Note: the PDK is modified. The flow below ran on IHP SG13G2 with a modified .lib file, in which the cells' delays, pin capacitances and power were randomly rescaled. The results are therefore not those of the original IHP SG13G2. The other PDK files (.lef, .gds, wire RC) are unchanged.

`src/rtl/rr_cnt_sched.sv`:
```
// Round-robin grant scheduler with a saturating grant counter and a Gray-coded copy.
// The controller moves between IDLE, RUN and FULL; grants are issued only in RUN and only while cnt < limit.
module rr_cnt_sched #(
  parameter int N = 4,
  parameter int W = 8
) (
  input  logic         clk,
  input  logic         rst,
  input  logic         en,
  input  logic         clr,
  input  logic [W-1:0] limit,
  input  logic [N-1:0] req,
  output logic [N-1:0] gnt,
  output logic         inc,
  output logic [W-1:0] cnt,
  output logic [W-1:0] cnt_gray,
  output logic         full
);

  localparam int unsigned NU = N;
  localparam int PW = (N > 1) ? $clog2(N) : 1;

  localparam logic [1:0] IDLE = 2'd0;
  localparam logic [1:0] RUN  = 2'd1;
  localparam logic [1:0] FULL = 2'd2;

  logic [1:0]    state, state_nxt;
  logic [PW-1:0] ptr, ptr_nxt, pick_ptr;
  logic [N-1:0]  cand, pick, gnt_nxt;
  logic          pick_any;
  logic [W-1:0]  cnt_nxt;

  // A requester still showing its grant is masked so it cannot win twice in a row.
  always_comb begin
    cand     = req & ~gnt;
    pick     = '0;
    pick_any = 1'b0;
    pick_ptr = ptr;
    for (int unsigned k = 0; k < NU; k++) begin
      for (int unsigned j = 0; j < NU; j++) begin
        if (!pick_any && cand[j] && (j == ((32'(ptr) + k) % NU))) begin
          pick_any = 1'b1;
          pick[j]  = 1'b1;
          pick_ptr = PW'((j + 1) % NU);
        end
      end
    end
  end

  always_comb begin
    state_nxt = state;
    ptr_nxt   = ptr;
    gnt_nxt   = '0;
    cnt_nxt   = cnt;
    if (clr) begin
      cnt_nxt = '0;
      if (!en)
        state_nxt = IDLE;
      else
        state_nxt = (limit == '0) ? FULL : RUN;
    end else if (!en) begin
      state_nxt = IDLE;
    end else begin
      case (state)
        IDLE: state_nxt = (cnt < limit) ? RUN : FULL;
        RUN: begin
          if (cnt >= limit) begin
            state_nxt = FULL;
          end else if (pick_any) begin
            gnt_nxt = pick;
            cnt_nxt = cnt + 1'b1;
            ptr_nxt = pick_ptr;
            if (cnt_nxt == limit)
              state_nxt = FULL;
          end
        end
        FULL: if (limit > cnt) state_nxt = RUN;
        default: state_nxt = IDLE;
      endcase
    end
  end

  always_ff @(posedge clk or posedge rst) begin
    if (rst) begin
      state    <= IDLE;
      ptr      <= '0;
      gnt      <= '0;
      cnt      <= '0;
      cnt_gray <= '0;
      full     <= 1'b0;
    end else begin
      state    <= state_nxt;
      ptr      <= ptr_nxt;
      gnt      <= gnt_nxt;
      cnt      <= cnt_nxt;
      cnt_gray <= cnt_nxt ^ (cnt_nxt >> 1);
      full     <= (state_nxt == FULL);
    end
  end

  assign inc = |gnt;

endmodule

```
`config.mk`:
```
export PLATFORM = ihp-sg13g2
export DESIGN_NAME = rr_cnt_sched
export DESIGN_NICKNAME = d
export VERILOG_FILES = /design/src/rtl/rr_cnt_sched.sv
export SDC_FILE = /design/constraint.sdc
export NUM_CORES = 1
export LEC_CHECK = 0
export ABC_AREA = 0
export ABC_CLOCK_PERIOD_IN_PS = 900
export BUFFER_PORTS_ARGS = -buffer_cell sg13g2_buf_1
export CAP_MARGIN = 25
export CELL_PAD_IN_SITES_DETAIL_PLACEMENT = 1
export CELL_PAD_IN_SITES_GLOBAL_PLACEMENT = 2
export CORE_ASPECT_RATIO = 1.5
export CORE_UTILIZATION = 31
export CTS_CLUSTER_DIAMETER = 80
export DETAILED_ROUTE_END_ITERATION = 6
export LIB_FILES = /design/modified/sg13g2_stdcell_typ_1p20V_25C.lib
export PLACE_DENSITY_LB_ADDON = 0.05
export SETUP_SLACK_MARGIN = 0.05
export SLEW_MARGIN = 20
export SYNTH_ARGS = -nofsm -noshare
export SYNTH_HDL_FRONTEND = slang
export SYNTH_SLANG_ARGS = --single-unit
```
`constraint.sdc`:
```
create_clock -name clk -period 0.9 [get_ports clk]
set_clock_uncertainty 0.1 [all_clocks]
set_input_delay 0.09 -clock clk [delete_from_list [all_inputs] [get_ports clk]]
set_output_delay 0.09 -clock clk [all_outputs]
set_load 0.02 [all_outputs]
```
`ihp-sg13g2_excerpts/config.mk`:
```
# Excerpt of ihp-sg13g2/config.mk
# A value set with ?= is a default, which the design's own settings replace.
export DONT_USE_CELLS += \
sg13g2_lgcp_1 \
sg13g2_sighold \
sg13g2_slgcp_1 \
sg13g2_dfrbp_2
export IO_PLACER_V ?= Metal2
export IO_PLACER_H ?= Metal3
export MIN_ROUTING_LAYER    ?= Metal2
export MAX_ROUTING_LAYER    ?= Metal5
```
`ihp-sg13g2_excerpts/tech.lef`:
```
# Excerpt of ihp-sg13g2/lef/sg13g2_tech.lef
LAYER Metal1
  TYPE ROUTING ;
  DIRECTION HORIZONTAL ;
  PITCH 0.42 ;
  WIDTH 0.16 ;
END Metal1
LAYER Metal2
  TYPE ROUTING ;
  DIRECTION VERTICAL ;
  PITCH 0.48 ;
  WIDTH 0.20 ;
END Metal2
LAYER Metal3
  TYPE ROUTING ;
  DIRECTION HORIZONTAL ;
  PITCH 0.42 ;
  WIDTH 0.20 ;
END Metal3
LAYER Metal4
  TYPE ROUTING ;
  DIRECTION VERTICAL ;
  PITCH 0.48 ;
  WIDTH 0.20 ;
END Metal4
LAYER Metal5
  TYPE ROUTING ;
  DIRECTION HORIZONTAL ;
  PITCH 0.42 ;
  WIDTH 0.20 ;
END Metal5
# Excerpt of ihp-sg13g2/lef/sg13g2_stdcell.lef
SITE CoreSite
  CLASS CORE ;
  SIZE 0.48 BY 3.78 ;
END CoreSite
```
`ihp-sg13g2_excerpts/setRC.tcl`:
```
# Excerpt of ihp-sg13g2/setRC.tcl
# Resistance in kohm and capacitance in pF, per um of wire. Final timing uses extracted values instead.
set_layer_rc -layer Metal2 -resistance 2.53519E-03 -capacitance 1.69121E-04
set_layer_rc -layer Metal3 -resistance 1.54329E-03 -capacitance 1.82832E-04
set_layer_rc -layer Metal4 -resistance 6.31424E-04 -capacitance 1.66454E-04
set_layer_rc -layer Metal5 -resistance 6.84051E-04 -capacitance 8.57431E-05
set_wire_rc -signal -resistance 2.07259E-03 -capacitance 1.73072E-04
set_wire_rc -clock -resistance 2.48603E-03 -capacitance 1.44812E-04
```
`ihp-sg13g2_excerpts/modified/cells.lib`:
```
/* modified .lib: these are not the original PDK's values */
/* An excerpt, not the whole library; the values are the modified ones that the flow read. It holds,
   for a selection of cell families, the type with the most total area after synthesis of the first
   run. Some cells of the worst setup path after synthesis of the first run are included. Delay
   tables are given for some arcs of that path, cut to the rows and columns near its slews and
   loads. Where several tables fit an arc's edges, the slowest sets its delay; tables that set no
   delay on this path are left out. The other tables are samples, cut to their first index points.
   Other cells, attributes and tables are omitted. */
/* /design/modified/sg13g2_stdcell_typ_1p20V_25C.lib (modified) */
library (sg13g2_stdcell_typ_1p20V_25C) {
  delay_model : table_lookup;
  capacitive_load_unit (1,pf);
  leakage_power_unit : "1pW";
  time_unit : "1ns";
  voltage_unit : "1V";
  nom_voltage : 1.2;
  power_lut_template (POWER_7x7ds1) {
    variable_1 : input_transition_time;
    variable_2 : total_output_net_capacitance;
  }
  lu_table_template (TIMING_DELAY_7x7ds1) {
    variable_1 : input_net_transition;
    variable_2 : total_output_net_capacitance;
  }
  power_lut_template (passive_POWER_7x1ds1) {
    variable_1 : input_transition_time;
  }
  cell (sg13g2_a21oi_1) {
    area : 9.072;
    cell_leakage_power : 186.598;
    pin (Y) {
      direction : "output";
      function : "!((A1*A2)+B1)";
      internal_power () {
        related_pin : "B1";
        rise_power (POWER_7x7ds1) {
          index_1 ("0.0186, 0.0966, 0.174");
          index_2 ("0.001, 0.0234");
          values ( \
            "0.00136696, 0.0016397", \
            "0.00133073, 0.00148801", \
            "0.0014246, 0.00144134" \
          );
        }
      }
    }
    pin (A1) {
      direction : "input";
      capacitance : 0.00277281;
      rise_capacitance : 0.00274705;
      fall_capacitance : 0.00279857;
    }
    pin (A2) {
      direction : "input";
      capacitance : 0.00280553;
      rise_capacitance : 0.00284815;
      fall_capacitance : 0.00276291;
    }
    pin (B1) {
      direction : "input";
      capacitance : 0.00264803;
      rise_capacitance : 0.0027129;
      fall_capacitance : 0.00258317;
    }
  }
  cell (sg13g2_a22oi_1) {
    area : 10.8486;
    pin (Y) {
      direction : "output";
      function : "!((A1*A2)+(B1*B2))";
      timing () {
        related_pin : "A2";
        timing_sense : negative_unate;
        timing_type : combinational;
        when : "(A1 * B1)";
        cell_fall (TIMING_DELAY_7x7ds1) {
          index_1 ("0.0186, 0.0966");
          index_2 ("0.001, 0.0234");
          values ( \
            "0.0280617, 0.0831442", \
            "0.0455712, 0.104797" \
          );
        }
      }
    }
    pin (A1) {
      direction : "input";
      capacitance : 0.00285532;
      rise_capacitance : 0.00283412;
      fall_capacitance : 0.00287652;
    }
    pin (A2) {
      direction : "input";
      capacitance : 0.00284803;
      rise_capacitance : 0.0028953;
      fall_capacitance : 0.00280078;
    }
    pin (B1) {
      direction : "input";
      capacitance : 0.00279484;
      rise_capacitance : 0.00292105;
      fall_capacitance : 0.00266864;
    }
    pin (B2) {
      direction : "input";
      capacitance : 0.00277416;
      rise_capacitance : 0.00283249;
      fall_capacitance : 0.00271584;
    }
  }
  cell (sg13g2_and2_1) {
    area : 9.072;
    cell_leakage_power : 181.645;
    pin (X) {
      direction : "output";
      function : "(A*B)";
    }
    pin (A) {
      direction : "input";
      capacitance : 0.00315277;
      rise_capacitance : 0.00315502;
      fall_capacitance : 0.00315052;
    }
    pin (B) {
      direction : "input";
      capacitance : 0.00314479;
      rise_capacitance : 0.00321098;
      fall_capacitance : 0.0030786;
    }
  }
  cell (sg13g2_and4_2) {
    area : 16.3296;
    pin (X) {
      direction : "output";
      function : "(A*B*C*D)";
      timing () {
        related_pin : "C";
        timing_sense : positive_unate;
        timing_type : combinational;
        cell_rise (TIMING_DELAY_7x7ds1) {
          index_1 ("0.0186, 0.0966, 0.174");
          index_2 ("0.001, 0.0468");
          values ( \
            "0.141128, 0.226017", \
            "0.166069, 0.251584", \
            "0.186217, 0.272721" \
          );
        }
      }
    }
    pin (A) {
      direction : "input";
      capacitance : 0.00294335;
      rise_capacitance : 0.00293254;
      fall_capacitance : 0.00295418;
    }
    pin (B) {
      direction : "input";
      capacitance : 0.0030908;
      rise_capacitance : 0.00313933;
      fall_capacitance : 0.00304228;
    }
    pin (C) {
      direction : "input";
      capacitance : 0.00308808;
      rise_capacitance : 0.0031481;
      fall_capacitance : 0.00302807;
    }
    pin (D) {
      direction : "input";
      capacitance : 0.0030964;
      rise_capacitance : 0.00316809;
      fall_capacitance : 0.00302472;
    }
  }
  cell (sg13g2_buf_8) {
    area : 23.5872;
    cell_leakage_power : 1226.06;
    pin (X) {
      direction : "output";
      function : "A";
      timing () {
        related_pin : "A";
        timing_sense : positive_unate;
        timing_type : combinational;
        cell_rise (TIMING_DELAY_7x7ds1) {
          index_1 ("0.0966, 0.174, 0.3294");
          index_2 ("0.001, 0.1872");
          values ( \
            "0.0533967, 0.0955861", \
            "0.0674173, 0.110726", \
            "0.0876911, 0.133544" \
          );
        }
      }
    }
    pin (A) {
      direction : "input";
      capacitance : 0.00959367;
      rise_capacitance : 0.00975391;
      fall_capacitance : 0.00943345;
    }
  }
  cell (sg13g2_dfrbpq_1) {
    area : 48.9888;
    cell_leakage_power : 1312.03;
    pin (Q) {
      direction : "output";
      function : "IQ";
      timing () {
        related_pin : "CLK";
        timing_sense : non_unate;
        timing_type : rising_edge;
        cell_rise (TIMING_DELAY_7x7ds1) {
          index_1 ("0.0186, 0.0966");
          index_2 ("0.0234, 0.039, 0.0648");
          values ( \
            "0.148443, 0.177464, 0.225617", \
            "0.174, 0.2031, 0.251013" \
          );
        }
      }
    }
    pin (CLK) {
      direction : "input";
      capacitance : 0.00282507;
      rise_capacitance : 0.00302874;
      fall_capacitance : 0.00258746;
      internal_power () {
        rise_power (passive_POWER_7x1ds1) {
          index_1 ("0.0186, 0.0966");
          values ( \
            "0.00662808, 0.0063963" \
          );
        }
      }
    }
    pin (D) {
      direction : "input";
      capacitance : 0.00144801;
      rise_capacitance : 0.00143772;
      fall_capacitance : 0.00145831;
    }
    pin (RESET_B) {
      direction : "input";
      capacitance : 0.00518839;
      rise_capacitance : 0.00519852;
      fall_capacitance : 0.00517995;
    }
    ff (IQ,IQN) {
      clear : "RESET_B'";
      clocked_on : "CLK";
      next_state : "D";
    }
  }
  cell (sg13g2_inv_1) {
    area : 5.4432;
    cell_leakage_power : 114.666;
    pin (Y) {
      direction : "output";
      function : "!(A)";
      timing () {
        related_pin : "A";
        timing_sense : negative_unate;
        timing_type : combinational;
        cell_rise (TIMING_DELAY_7x7ds1) {
          index_1 ("0.0186, 0.0966, 0.174");
          index_2 ("0.001, 0.0234");
          values ( \
            "0.0115162, 0.0475423", \
            "0.0223067, 0.0713322", \
            "0.0276972, 0.0901768" \
          );
        }
      }
    }
    pin (A) {
      direction : "input";
      capacitance : 0.00275275;
      rise_capacitance : 0.00280243;
      fall_capacitance : 0.00270308;
    }
  }
  cell (sg13g2_mux2_1) {
    area : 18.144;
    cell_leakage_power : 339.948;
    pin (X) {
      direction : "output";
      function : "(!S*A0)+(S*A1)";
      timing () {
        related_pin : "A0";
        timing_sense : positive_unate;
        timing_type : combinational;
        cell_rise (TIMING_DELAY_7x7ds1) {
          index_1 ("0.0186, 0.0966");
          index_2 ("0.001, 0.0234, 0.039");
          values ( \
            "0.0513233, 0.0972002, 0.126037", \
            "0.0743939, 0.120487, 0.149386" \
          );
        }
      }
    }
    pin (A0) {
      direction : "input";
      capacitance : 0.00297519;
      rise_capacitance : 0.00302062;
      fall_capacitance : 0.00292975;
    }
    pin (A1) {
      direction : "input";
      capacitance : 0.00308653;
      rise_capacitance : 0.00313178;
      fall_capacitance : 0.00304128;
    }
    pin (S) {
      direction : "input";
      capacitance : 0.00540383;
      rise_capacitance : 0.00545335;
      fall_capacitance : 0.00535431;
    }
  }
  cell (sg13g2_nand2b_1) {
    area : 9.072;
    cell_leakage_power : 271.384;
    pin (Y) {
      direction : "output";
      function : "!(!A_N*B)";
      timing () {
        related_pin : "A_N";
        timing_sense : positive_unate;
        timing_type : combinational;
        cell_rise (TIMING_DELAY_7x7ds1) {
          index_1 ("0.0186, 0.0966");
          index_2 ("0.001, 0.0234");
          values ( \
            "0.0276076, 0.0623084", \
            "0.0452838, 0.0802871" \
          );
        }
      }
      internal_power () {
        related_pin : "B";
        rise_power (POWER_7x7ds1) {
          index_1 ("0.0186, 0.0966, 0.174");
          index_2 ("0.001, 0.0234");
          values ( \
            "0.00187411, 0.00201457", \
            "0.0017414, 0.00189357", \
            "0.00186101, 0.00183822" \
          );
        }
      }
    }
    pin (A_N) {
      direction : "input";
      capacitance : 0.00188343;
      rise_capacitance : 0.00190856;
      fall_capacitance : 0.0018583;
    }
    pin (B) {
      direction : "input";
      capacitance : 0.00254131;
      rise_capacitance : 0.00264072;
      fall_capacitance : 0.00244191;
    }
  }
  cell (sg13g2_nor2_1) {
    area : 7.2576;
    cell_leakage_power : 142.628;
    pin (Y) {
      direction : "output";
      function : "!(A+B)";
      timing () {
        related_pin : "A";
        timing_sense : negative_unate;
        timing_type : combinational;
        cell_rise (TIMING_DELAY_7x7ds1) {
          index_1 ("0.0186, 0.0966");
          index_2 ("0.001, 0.0234");
          values ( \
            "0.0310414, 0.127959", \
            "0.0485518, 0.15099" \
          );
        }
      }
    }
    pin (A) {
      direction : "input";
      capacitance : 0.00331434;
      rise_capacitance : 0.00328328;
      fall_capacitance : 0.00334541;
    }
    pin (B) {
      direction : "input";
      capacitance : 0.00318178;
      rise_capacitance : 0.00326212;
      fall_capacitance : 0.00310142;
    }
  }
  cell (sg13g2_o21ai_1) {
    area : 9.072;
    cell_leakage_power : 238.083;
    pin (Y) {
      direction : "output";
      function : "!((A1+A2)*B1)";
      timing () {
        related_pin : "A1";
        timing_sense : negative_unate;
        timing_type : combinational;
        cell_rise (TIMING_DELAY_7x7ds1) {
          index_1 ("0.0186, 0.0966, 0.174");
          index_2 ("0.001, 0.0234");
          values ( \
            "0.051468, 0.172193", \
            "0.0734182, 0.197145", \
            "0.0876907, 0.218499" \
          );
        }
      }
    }
    pin (A1) {
      direction : "input";
      capacitance : 0.00357384;
      rise_capacitance : 0.00367203;
      fall_capacitance : 0.00347566;
    }
    pin (A2) {
      direction : "input";
      capacitance : 0.00354104;
      rise_capacitance : 0.00373919;
      fall_capacitance : 0.00334288;
    }
    pin (B1) {
      direction : "input";
      capacitance : 0.00340221;
      rise_capacitance : 0.0034976;
      fall_capacitance : 0.00330682;
    }
  }
  cell (sg13g2_or4_1) {
    area : 14.5152;
    cell_leakage_power : 170.029;
    pin (X) {
      direction : "output";
      function : "(A+B+C+D)";
      timing () {
        related_pin : "D";
        timing_sense : positive_unate;
        timing_type : combinational;
        cell_fall (TIMING_DELAY_7x7ds1) {
          index_1 ("0.0186, 0.0966, 0.174");
          index_2 ("0.001, 0.0234, 0.039");
          values ( \
            "0.0914661, 0.147835, 0.175068", \
            "0.108274, 0.164874, 0.191859", \
            "0.123856, 0.180715, 0.207899" \
          );
        }
      }
    }
    pin (A) {
      direction : "input";
      capacitance : 0.00318306;
      rise_capacitance : 0.00319925;
      fall_capacitance : 0.00316686;
    }
    pin (B) {
      direction : "input";
      capacitance : 0.00307149;
      rise_capacitance : 0.00311467;
      fall_capacitance : 0.00302833;
    }
    pin (C) {
      direction : "input";
      capacitance : 0.0030312;
      rise_capacitance : 0.00309391;
      fall_capacitance : 0.00296851;
    }
    pin (D) {
      direction : "input";
      capacitance : 0.00293022;
      rise_capacitance : 0.00305848;
      fall_capacitance : 0.00280195;
    }
  }
  cell (sg13g2_xnor2_1) {
    area : 14.5152;
    cell_leakage_power : 500.551;
    pin (Y) {
      direction : "output";
      function : "!(A^B)";
      timing () {
        related_pin : "A";
        timing_sense : positive_unate;
        timing_type : combinational;
        when : "B";
        cell_rise (TIMING_DELAY_7x7ds1) {
          index_1 ("0.0186, 0.0966");
          index_2 ("0.001, 0.0234");
          values ( \
            "0.0576106, 0.111313", \
            "0.0820889, 0.13657" \
          );
        }
      }
    }
    pin (A) {
      direction : "input";
      capacitance : 0.00511583;
      rise_capacitance : 0.00514603;
      fall_capacitance : 0.00508563;
    }
    pin (B) {
      direction : "input";
      capacitance : 0.00463036;
      rise_capacitance : 0.00464975;
      fall_capacitance : 0.00461098;
    }
  }
}
```
The following results are with the modified .lib, not the original.
Cells and area after synthesis of the first run, for the excerpt's cell types --
Cells by type:
- dfrbpq_1 | number 23, area of all instances 1126.7 sq um
- a21oi_1 | number 19, area of all instances 172.4 sq um
- nand2b_1 | number 15, area of all instances 136.1 sq um
- o21ai_1 | number 15, area of all instances 136.1 sq um
- nor2_1 | number 18, area of all instances 130.6 sq um
- mux2_1 | number 7, area of all instances 127.0 sq um
- inv_1 | number 16, area of all instances 87.1 sq um
- xnor2_1 | number 5, area of all instances 72.6 sq um
- buf_8 | number 2, area of all instances 47.2 sq um
- or4_1 | number 3, area of all instances 43.5 sq um
- a22oi_1 | number 3, area of all instances 32.5 sq um
- and2_1 | number 3, area of all instances 27.2 sq um
- and4_2 | number 1, area of all instances 16.3 sq um
- types not in the excerpt (17) | number 75, area of all instances 729.4 sq um
- total | number 205, area of all instances 2884.8 sq um

Slew, load and delay along the worst setup path after synthesis of the first run --
No wires, ideal clock.
Start of the path: kind flip-flop to flip-flop, launch clock arrival 0.0000 ns
Arcs:
- dfrbpq_1 | pins CLK to Q, edge in and out rise to rise, input transition 0.0000 ns, load capacitance 0.0342 pF, cell delay 0.1624 ns, arrival at the output 0.1624 ns
- buf_8 | pins A to X, edge in and out rise to rise, input transition 0.0980 ns, load capacitance 0.0302 pF, cell delay 0.0603 ns, arrival at the output 0.2226 ns
- and4_2 | pins C to X, edge in and out rise to rise, input transition 0.0182 ns, load capacitance 0.0188 pF, cell delay 0.1741 ns, arrival at the output 0.3967 ns
- and2_2 | pins B to X, edge in and out rise to rise, input transition 0.0632 ns, load capacitance 0.0162 pF, cell delay 0.1132 ns, arrival at the output 0.5099 ns
- xnor2_1 | pins A to Y, edge in and out rise to rise, input transition 0.0463 ns, load capacitance 0.0029 pF, cell delay 0.0709 ns, arrival at the output 0.5808 ns
- a22oi_1 | pins A2 to Y, edge in and out rise to fall, input transition 0.0448 ns, load capacitance 0.0028 pF, cell delay 0.0385 ns, arrival at the output 0.6192 ns
- or4_1 | pins D to X, edge in and out fall to fall, input transition 0.0281 ns, load capacitance 0.0053 pF, cell delay 0.1044 ns, arrival at the output 0.7236 ns
- a21o_1 | pins A1 to X, edge in and out fall to fall, input transition 0.0322 ns, load capacitance 0.0015 pF, cell delay 0.0571 ns, arrival at the output 0.7807 ns
End of the path: data arrival time 0.7807 ns, data required time 0.7227 ns, slack -0.0580 ns

The following results are with the modified .lib, not the original.
==> qor.txt, run 1 <==
RSZ-0062 raised after global routing = true
Routed WL = 7.84 mm
FP Rows = 30
Worst-Margin Slew = 0.144 ns
status = finished with violations
final hold violation count = 0
max-slew violation count = 0
synthesis-stage register bit count = 23
slew margin rel. = 0.943
root buf cell = buf_4
Yosys top cell area share = 0.391
fin crit period = 0.931 ns
Die Width = 114 um
Initial Utilization = 0.325
routed length per instance = 25.5 um
most frequent cells in the layout = 96 x buf_1, 18 x nor2_1, 17 x nand2_1
placed cells = 285
die height = 153 um
max-fanout violation count = 0
Post-CTS Hold Fix Bufs = 0
WL Metal2 = 4.96 mm
largest family of logic cells by synthesized area = simple AND/OR/NAND/NOR gates
CP Class = flip-flop to flip-flop
Yosys top cell by area = dfrbpq_1
Critical path buffers and inverters = 2
largest net degree at the start of global routing = 9
CP endpoint kind = flip-flop
crit-path cells = nand2b_2 > a221oi_1 > or4_1 > and4_2 > buf_8 > buf_1 > nor3_2 > nor3_2
post-synthesis xor/xnor area fraction = 0.0302
htree depth = 2
detailed-placement wirelength estimate = 6.38 mm
Final Cycle Share = 1.03
failing checks = negative setup slack
Reg area = 1140 um^2
Slowest cell on crit path = and4_2
post-synthesis simple-gate area fraction = 0.304
largest cells by area after synthesis = dfrbpq_1 39%, a21oi_1 6.0%, nand2b_1 4.7%
synth warn = 1
fin util = 0.431
Clock transition at path regs = 0.03 ns
Pwr Density = 443 nW/um^2
Synth cell types = 30
filler cell count = 668
Metal4 routed WL = 247 um
vias in the first global route = 1771
number of well taps = 0
DR WL Metal3 = 2.63 mm
setup violators final = 14
Area Growth Syn to Fin = 32.6%
all-layer global routing usage = 0.0624
Top FF cell, synth = dfrbpq_1
CTS Sinks = 23
non-filler cells, final = 307
Largest stage delay, worst path = 0.21 ns
CP max FO = 7
DRC viols = 0
CTS tree = done
Hold WC Path Type = primary input to async pin
initial antenna violation count = 0
multiplexer share of the synthesized area = 0.0440
Core Region = 8870 um^2
# IOs = 38
total iterations of the first detailed-routing run = 4
DIE AREA = 17400 um^2
via count = 1744
worst skew pair latency = 0.11 ns
most common cell after layout, fill and taps aside = buf_1
Req. time, crit path = 0.82 ns
Ant. Diodes = 0
Top cell by count, worst path = nor3_2
mapped cell area = 2880 um^2
Compound-Gate Fraction of Synth Area = 0.161
Cells after Synth = 205
GRT overflow = 0
Worst Setup Slack, final = -0.0313 ns
Multi-input gate area = 1650 um^2
Post-DRT Antenna Nets = 0
global-route wire length before repair = 11.9 mm
worst vdd ir = 0.00580 V
Max Fclk = 1.07 GHz
Final Wtd Congestion = 0.485
MaxCap Viol Count = 0
Synth Area per Inst = 14.1 um^2
total design power = 1.70 mW
Total Neg Setup Slack = -0.232 ns
startpoint types = flip-flop
Post-Synthesis Net Count = 221
CP top delay family = simple AND/OR/NAND/NOR gates
Lkg Pwr = 413 nW
Clock Tree Buf Depth = 2
Final nets = 323
CP Data Arrival Time = 0.86 ns
DR iter-0 viols = 78
share of cells above drive strength 1 = 0.143
Port-buffer cells = 37
post-synthesis sequential area ratio = 0.391
vias per inst = 5.68
CTS Buf Count = 5
==> final cells by class <==
type                            instances  area share
Multi-Input combinational cell        156       0.431
Sequential cell                        23       0.298
Timing Repair Buffer                  105       0.224
Inverter                               16      0.0232
Clock buffer                            7      0.0232
==> layer usage <==
layer / GRT usage / vias up / part of all wire
Metal5: 0 / - / 0
Metal2: 0.181 / 782 / 0.63
Metal3: 0.0762 / 32 / 0.34
Metal1: - / 930 / -
Metal4: 0.00317 / 0 / 0.032
==> Yosys cell counts, drive strengths merged, types with 4 or more instances <==
master / n
nand2: 18
o21ai: 15
dfrbpq: 23
mux2: 7
nand3: 6
a21o: 4
nor2b: 13
nor3: 4
a21oi: 19
inv: 16
nand4: 5
a221oi: 5
buf: 10
nor2: 18
and2: 4
xnor2: 5
nand2b: 15
==> flip-flops by register name, indices dropped and copies added (netlist names) <==
register  flops
cnt_gray      7
state         1
gnt           4
cnt           8
full          1
ptr           2
==> where the power goes <==
part	internal, mW	switching, mW	total (mW)
logic	0.142	0.231	0.373
registers	0.881	0.0517	0.933
clock network	0.149	0.241	0.390
==> final timing paths <==
check                             from           to  slack [ns]  cells past startpoint
worst max-delay path            cnt[0]  cnt_gray[0]       -0.03                      8
worst min-delay path               rst       cnt[7]        0.03                      2
worst max register to register  cnt[0]  cnt_gray[0]       -0.03                      8
worst min register to register  cnt[6]       cnt[6]        0.14                      3
max in group asynchronous          rst       ptr[1]        0.50                      3
min in group clk                    en     state[0]        0.05                      4
==> what timing repair did <==
action	CTS	global route
gates resized for setup	16	11
setup endpoints to repair	21	22
pin swaps	14	17
setup buffers	8	7
==> cell families after synthesis <==
group / after synthesis
flip-flops: 23
AO/OA/AOI/OAI: 46
AND/OR/NAND/NOR: 97
multiplexers: 7
buffers and inverters: 26
XOR/XNOR: 6
==> metrics by stage <==
| step | hold slack [ns] | setup WS [ns] | cell area [um^2] |
|---|---|---|---|
| after floorplan | 0.0668 | -0.0193 | 2910 |
| after global placement | 0.125 | -0.0152 | 3460 |
| after detailed placement | 0.130 | -0.0313 | 3460 |
| after CTS | 0.0286 | -0.0129 | 3710 |
| after global routing | 0.0342 | -0.0810 | 3830 |
| final | 0.0346 | -0.0313 | 3830 |
Note: power is estimated with default switching activity, not from simulation.
==> inputs of run 2 (changes only) <==
--- a/config.mk
+++ b/config.mk
@@ -7,7 +7,7 @@
 export LEC_CHECK = 0
 export ABC_AREA = 0
 export ABC_CLOCK_PERIOD_IN_PS = 900
-export BUFFER_PORTS_ARGS = -buffer_cell sg13g2_buf_1
+export BUFFER_PORTS_ARGS = -buffer_cell sg13g2_buf_2
 export CAP_MARGIN = 25
 export CELL_PAD_IN_SITES_DETAIL_PLACEMENT = 1
 export CELL_PAD_IN_SITES_GLOBAL_PLACEMENT = 2
The following results are with the modified .lib, not the original.
==> qor.txt, run 2 (synthesis results as in run 1) <==
Post-DRT Antenna Nets = 0 (unchanged)
htree depth = 2 (unchanged)
Slowest cell on crit path = and4_2
Area Growth Syn to Fin = 35.2%
CTS tree = done
Die Width = 114 um (unchanged)
filler cell count = 681 (+1.9%)
sequential power share = 0.539 (-0.011)
DIE AREA = 17400 um^2 (unchanged)
all-layer global routing usage = 0.0642 (+0.00183)
Clock Tree Buf Depth = 2 (unchanged)
max reg flops = 8 (unchanged)
Lkg Pwr = 409 nW (-0.82%)
die height = 153 um (unchanged)
DRC viols = 0 (unchanged)
Largest stage delay, worst path = 0.18 ns (-0.03 ns)
Psw = 0.545 mW (+4.0%)
Logic pwr share = 0.222 (+0.002)
root buf cell = buf_4
CTS Buf Count = 5 (unchanged)
slew margin rel. = 0.924 (-0.0189)
Worst R2R Setup Slack = 0.01 ns (+0.04 ns)
startpoint types = flip-flop
Req. time, crit path = 0.83 ns (about the same)
via count = 1748 (+0.23%)
CP max FO = 4 (-3)
Max Fclk = 1.13 GHz (+4.9%)
worst slack, placed = -0.0288 ns (+0.00247 ns)
Worst Setup Slack, final = 0.0121 ns (+0.0434 ns)
Hold WC Path Type = primary input to flip-flop
status = completed
vias in the first global route = 1770 (-0.056%)
share of cells above drive strength 1 = 0.284 (+0.141)
MaxCap Viol Count = 0 (unchanged)
Final Cycle Share = 0.987 (-0.0482)
switching share of power = 0.315 (+0.00574)
crit-path cells = and4_2 > and2_2 > buf_2 > a22oi_1 > a221oi_1 > or4_1 > a21o_1
number of well taps = 0 (unchanged)
FP Rows = 30 (unchanged)
max-slew violation count = 0 (unchanged)
# IOs = 38 (unchanged)
minimum hold slack = 0.0371 ns (+0.00250 ns)
Routed WL = 7.74 mm (-1.2%)
vias per inst = 5.77 (+1.6%)
Port-buffer cells = 37 (unchanged)
Core Region = 8870 um^2 (unchanged)
Clk pwr share = 0.239 (+0.009)
fin crit period = 0.888 ns (-0.0434 ns)
detailed-placement wirelength estimate = 6.29 mm (-1.5%)
global-route wire length before repair = 12.4 mm (+3.6%)
Ant. Diodes = 0 (unchanged)
setup violators final = 0 (-14)
RSZ-0062 raised after global routing = true
largest net degree at the start of global routing = 9 (unchanged)
routed length per instance = 25.5 um (about the same)
largest register by flop count = cnt
Top Registers = cnt (8), cnt_gray (7), gnt (4)
max-fanout violation count = 0 (unchanged)
total iterations of the first detailed-routing run = 4 (unchanged)
final hold violation count = 0 (unchanged)
worst skew pair latency = 0.11 ns (about the same)
CP endpoint kind = flip-flop
Worst-Margin Slew = 0.191 ns (+0.0475 ns)
Final Wtd Congestion = 0.491 (+1.2%)
initial antenna violation count = 0 (unchanged)
Final nets = 318 (-1.5%)
GRT overflow = 0 (unchanged)
fin util = 0.440 (+0.00838)
Pwr Density = 444 nW/um^2 (+0.13%)
DR iter-0 viols = 175 (+120%)
Clock transition at path regs = 0.03 ns (about the same)
most common cell after layout, fill and taps aside = buf_1
Internal Power = 1.19 mW (+1.2%)
Initial Utilization = 0.325 (unchanged)
CP Class = flip-flop to flip-flop
CTS Sinks = 23 (unchanged)
CP Data Arrival Time = 0.82 ns (-0.04 ns)
worst vdd ir = 0.00434 V (-25%)
most frequent cells in the layout = 51 x buf_1, 46 x buf_2, 17 x nand2_1, 17 x nor2_1, 16 x dfrbpq_1
## run 2: cell count changes in the layout (fill, tap and decap cells not counted), moves of 2 or more
cell     previous run  this run
nor2b_1            10         8
buf_8               5         3
buf_2               5        46
buf_1              96        51
nor2b_2             3         5
## run 2: final cells by class
type	instances	area, um^2	share of cell area
Sequential cell	23	1140	0.292
Timing Repair Buffer	100	911	0.233
Inverter	16	88.9	0.0228
Clock buffer	8	96.2	0.0247
Multi-Input combinational cell	156	1670	0.427
## run 2: path summary, 6_finish.rpt
| path | startpoint | endpoint | cells past startpoint |
|---|---|---|---|
| worst min-delay path | en | full | 4 |
| max in group asynchronous | rst | cnt_gray[2] | 3 |
| worst min register to register | cnt[6] | cnt[6] | 3 |
| min in group asynchronous | rst | cnt_gray[6] | 2 |
| worst max-delay path | cnt[0] | state[0] | 7 |
| worst max register to register | cnt[0] | state[0] | 7 |
## run 2: through the flow
step	std cells	cell area, um^2	TNS, ns	power (mW)
global route	303	3900	-0.320	1.85
global placement	285	3540	-0.117	1.28
CTS	301	3830	0	1.74
floorplan	205	2910	-0.0193	1.15
finish	303	3900	0	1.73
detailed placement	285	3540	-0.154	1.29
## run 2: power by group through the flow
| stage | clock network (mW) | logic, mW | registers (mW) |
|---|---|---|---|
| 2_1_floorplan | 0 | 0.216 | 0.937 |
| 3_3_place_gp | 0 | 0.341 | 0.939 |
| 3_5_place_dp | 0 | 0.353 | 0.940 |
| 4_1_cts | 0.426 | 0.378 | 0.934 |
| 5_1_grt | 0.473 | 0.432 | 0.942 |
| 6_report | 0.414 | 0.384 | 0.933 |
## run 2: metal layers
| metal | routed length (um) | share of wire | vias to the layer above | track usage |
|---|---|---|---|---|
| Metal1 | - | - | 922 | - |
| Metal2 | 5030 | 0.65 | 789 | 0.200 |
| Metal3 | 2500 | 0.32 | 37 | 0.0701 |
| Metal4 | 205 | 0.026 | 0 | 0 |
| Metal5 | 0 | 0 | - | 0 |
## run 2: worst max-delay path, delay by kind of cell, from the launching register on
kind            cells  cell delay (ns)
simple gates        3             0.38
flops               1             0.13
compound gates      3             0.16
buf+inv             1             0.04
## run 2: what timing repair did
item	CTS	global route
pin swaps	15	12
setup buffers	7	2
gates resized for setup	17	14
hold endpoints to repair	1	0
hold buffers	1	0
endpoints found under the setup margin	20	23
==> inputs of run 3 (changes only) <==
--- a/config.mk
+++ b/config.mk
@@ -17,6 +17,7 @@
 export DETAILED_ROUTE_END_ITERATION = 6
 export LIB_FILES = /design/modified/sg13g2_stdcell_typ_1p20V_25C.lib
 export PLACE_DENSITY_LB_ADDON = 0.05
+export RECOVER_POWER = 50
 export SETUP_SLACK_MARGIN = 0.05
 export SLEW_MARGIN = 20
 export SYNTH_ARGS = -nofsm -noshare
The following results are with the modified .lib, not the original.
==> qor.txt, run 3 (synthesis results as in run 1) <==
max reg flops = 8 (unchanged)
Slowest cell on crit path = and4_2
Routed WL = 7.74 mm (about the same)
worst skew pair latency = 0.11 ns (about the same)
number of well taps = 0 (unchanged)
max-slew violation count = 0 (unchanged)
global-route wire length before repair = 12.4 mm (unchanged)
CTS tree = done
GRT overflow = 0 (unchanged)
all-layer global routing usage = 0.0642 (unchanged)
Post-DRT Antenna Nets = 0 (unchanged)
Top Registers = cnt (8), cnt_gray (7), gnt (4)
setup violators final = 0 (unchanged)
status = completed
DR WL Metal3 = 2.50 mm (about the same)
final hold violation count = 0 (unchanged)
CP max FO = 4 (unchanged)
MaxCap Viol Count = 0 (unchanged)
CP Data Arrival Time = 0.82 ns (about the same)
FP Rows = 30 (unchanged)
Hold WC Path Type = primary input to flip-flop
DR iter-0 viols = 175 (unchanged)
Die Width = 114 um (unchanged)
CP Class = flip-flop to flip-flop
Metal4 routed WL = 211 um (+2.9%)
RSZ-0062 raised after global routing = true
CTS Buf Count = 5 (unchanged)
placed cells = 285 (unchanged)
CP endpoint kind = flip-flop
# IOs = 38 (unchanged)
non-filler cells, final = 303 (unchanged)
Worst-Margin Slew = 0.191 ns (unchanged)
Clk pwr share = 0.239 (about the same)
routed length per instance = 25.6 um (about the same)
Pwr Density = 444 nW/um^2 (about the same)
Clock transition at path regs = 0.03 ns (about the same)
worst vdd ir = 0.00434 V (unchanged)
Final nets = 318 (unchanged)
crit-path cells = and4_2 > and2_2 > buf_2 > a22oi_1 > a221oi_1 > or4_1 > a21o_1
DIE AREA = 17400 um^2 (unchanged)
total design power = 1.73 mW (about the same)
Lkg Pwr = 409 nW (about the same)
fin crit period = 0.888 ns (-0.000000100 ns)
Req. time, crit path = 0.83 ns (about the same)
Port-buffer cells = 37 (unchanged)
sequential power share = 0.539 (about the same)
filler cell count = 682 (+0.15%)
share of cells above drive strength 1 = 0.277 (-0.00660)
most common cell after layout, fill and taps aside = buf_1
largest register by flop count = cnt
Largest stage delay, worst path = 0.18 ns (about the same)
WL Metal2 = 5.03 mm (about the same)
detailed-placement wirelength estimate = 6.29 mm (unchanged)
switching share of power = 0.315 (about the same)
max-fanout violation count = 0 (unchanged)
DRC viols = 0 (unchanged)
Total Neg Setup Slack = 0 ns (unchanged)
Max Fclk = 1.13 GHz (unchanged)
Clock Tree Buf Depth = 2 (unchanged)
CTS Sinks = 23 (unchanged)
vias per inst = 5.78 (+0.17%)
Initial Utilization = 0.325 (unchanged)
Core Region = 8870 um^2 (unchanged)
vias in the first global route = 1770 (unchanged)
slew margin rel. = 0.924 (unchanged)
Final Cycle Share = 0.987 (about the same)
Psw = 0.545 mW (about the same)
Internal Power = 1.19 mW (unchanged)
Area Growth Syn to Fin = 35.1% (about the same)
Logic pwr share = 0.222 (about the same)
most frequent cells in the layout = 53 x buf_1, 44 x buf_2, 17 x nand2_1, 17 x nor2_1, 16 x dfrbpq_1
root buf cell = buf_4
Ant. Diodes = 0 (unchanged)
startpoint types = flip-flop
initial antenna violation count = 0 (unchanged)
total iterations of the first detailed-routing run = 4 (unchanged)
via count = 1751 (+0.17%)
Final Wtd Congestion = 0.491 (unchanged)
die height = 153 um (unchanged)
htree depth = 2 (unchanged)
largest net degree at the start of global routing = 9 (unchanged)
## run 3: worst paths after layout
path	start	endpoint	slack, ns	cells past startpoint
max	cnt[0]	state[0]	0.01	7
min	en	full	0.04	4
max reg2reg	cnt[0]	state[0]	0.01	7
min reg2reg	cnt[6]	cnt[6]	0.14	3
max in group asynchronous	rst	cnt_gray[2]	0.46	3
min in group asynchronous	rst	cnt_gray[6]	0.08	2
## run 3: worst max-delay path: cells and delay by family, from the launching register on
| family | cells | cell delay, ns |
|---|---|---|
| flops | 1 | 0.13 |
| buf+inv | 1 | 0.04 |
| compound gates | 3 | 0.16 |
| simple gates | 3 | 0.38 |
## run 3: metal layers
layer / track usage / vias to the layer above / part of all wire
Metal1: - / 922 / -
Metal4: 0 / 0 / 0.027
Metal3: 0.0701 / 39 / 0.32
Metal5: 0 / - / 0
Metal2: 0.200 / 790 / 0.65
## run 3: metrics by stage
stage	hold slack [ns]	cell area, um^2	util	worst slack [ns]
after floorplan	0.0668	2910	-	-0.0193
after global placement	0.107	3540	0.399	-0.0230
after detailed placement	0.106	3540	0.399	-0.0288
after CTS	0.0324	3830	0.431	0.00767
after global routing	0.0412	3900	0.439	-0.0323
final	0.0371	3900	0.439	0.0121
## run 3: what timing repair did
action | 4_1_cts | 5_1_grt
hold buffers | 1 | 0
resized for setup | 17 | 14
hold endpoints to repair | 1 | 0
setup buffers | 7 | 2
pin swaps | 15 | 12
setup endpoints to repair | 20 | 23
## run 3: layout make-up
type,count,area (um^2),area share
repair buffers,100,907,0.233
flip-flops and latches,23,1140,0.292
inverters,16,88.9,0.0228
clock buffers,8,96.2,0.0247
multi-input cells,156,1670,0.427
## run 3: power groups by stage
stage               Clock (mW)  Combinational, mW  Sequential, mW
finish                   0.414              0.384           0.933
global route             0.473              0.432           0.942
CTS                      0.426              0.378           0.934
detailed placement           0              0.353           0.940
global placement             0              0.341           0.939
floorplan                    0              0.216           0.937
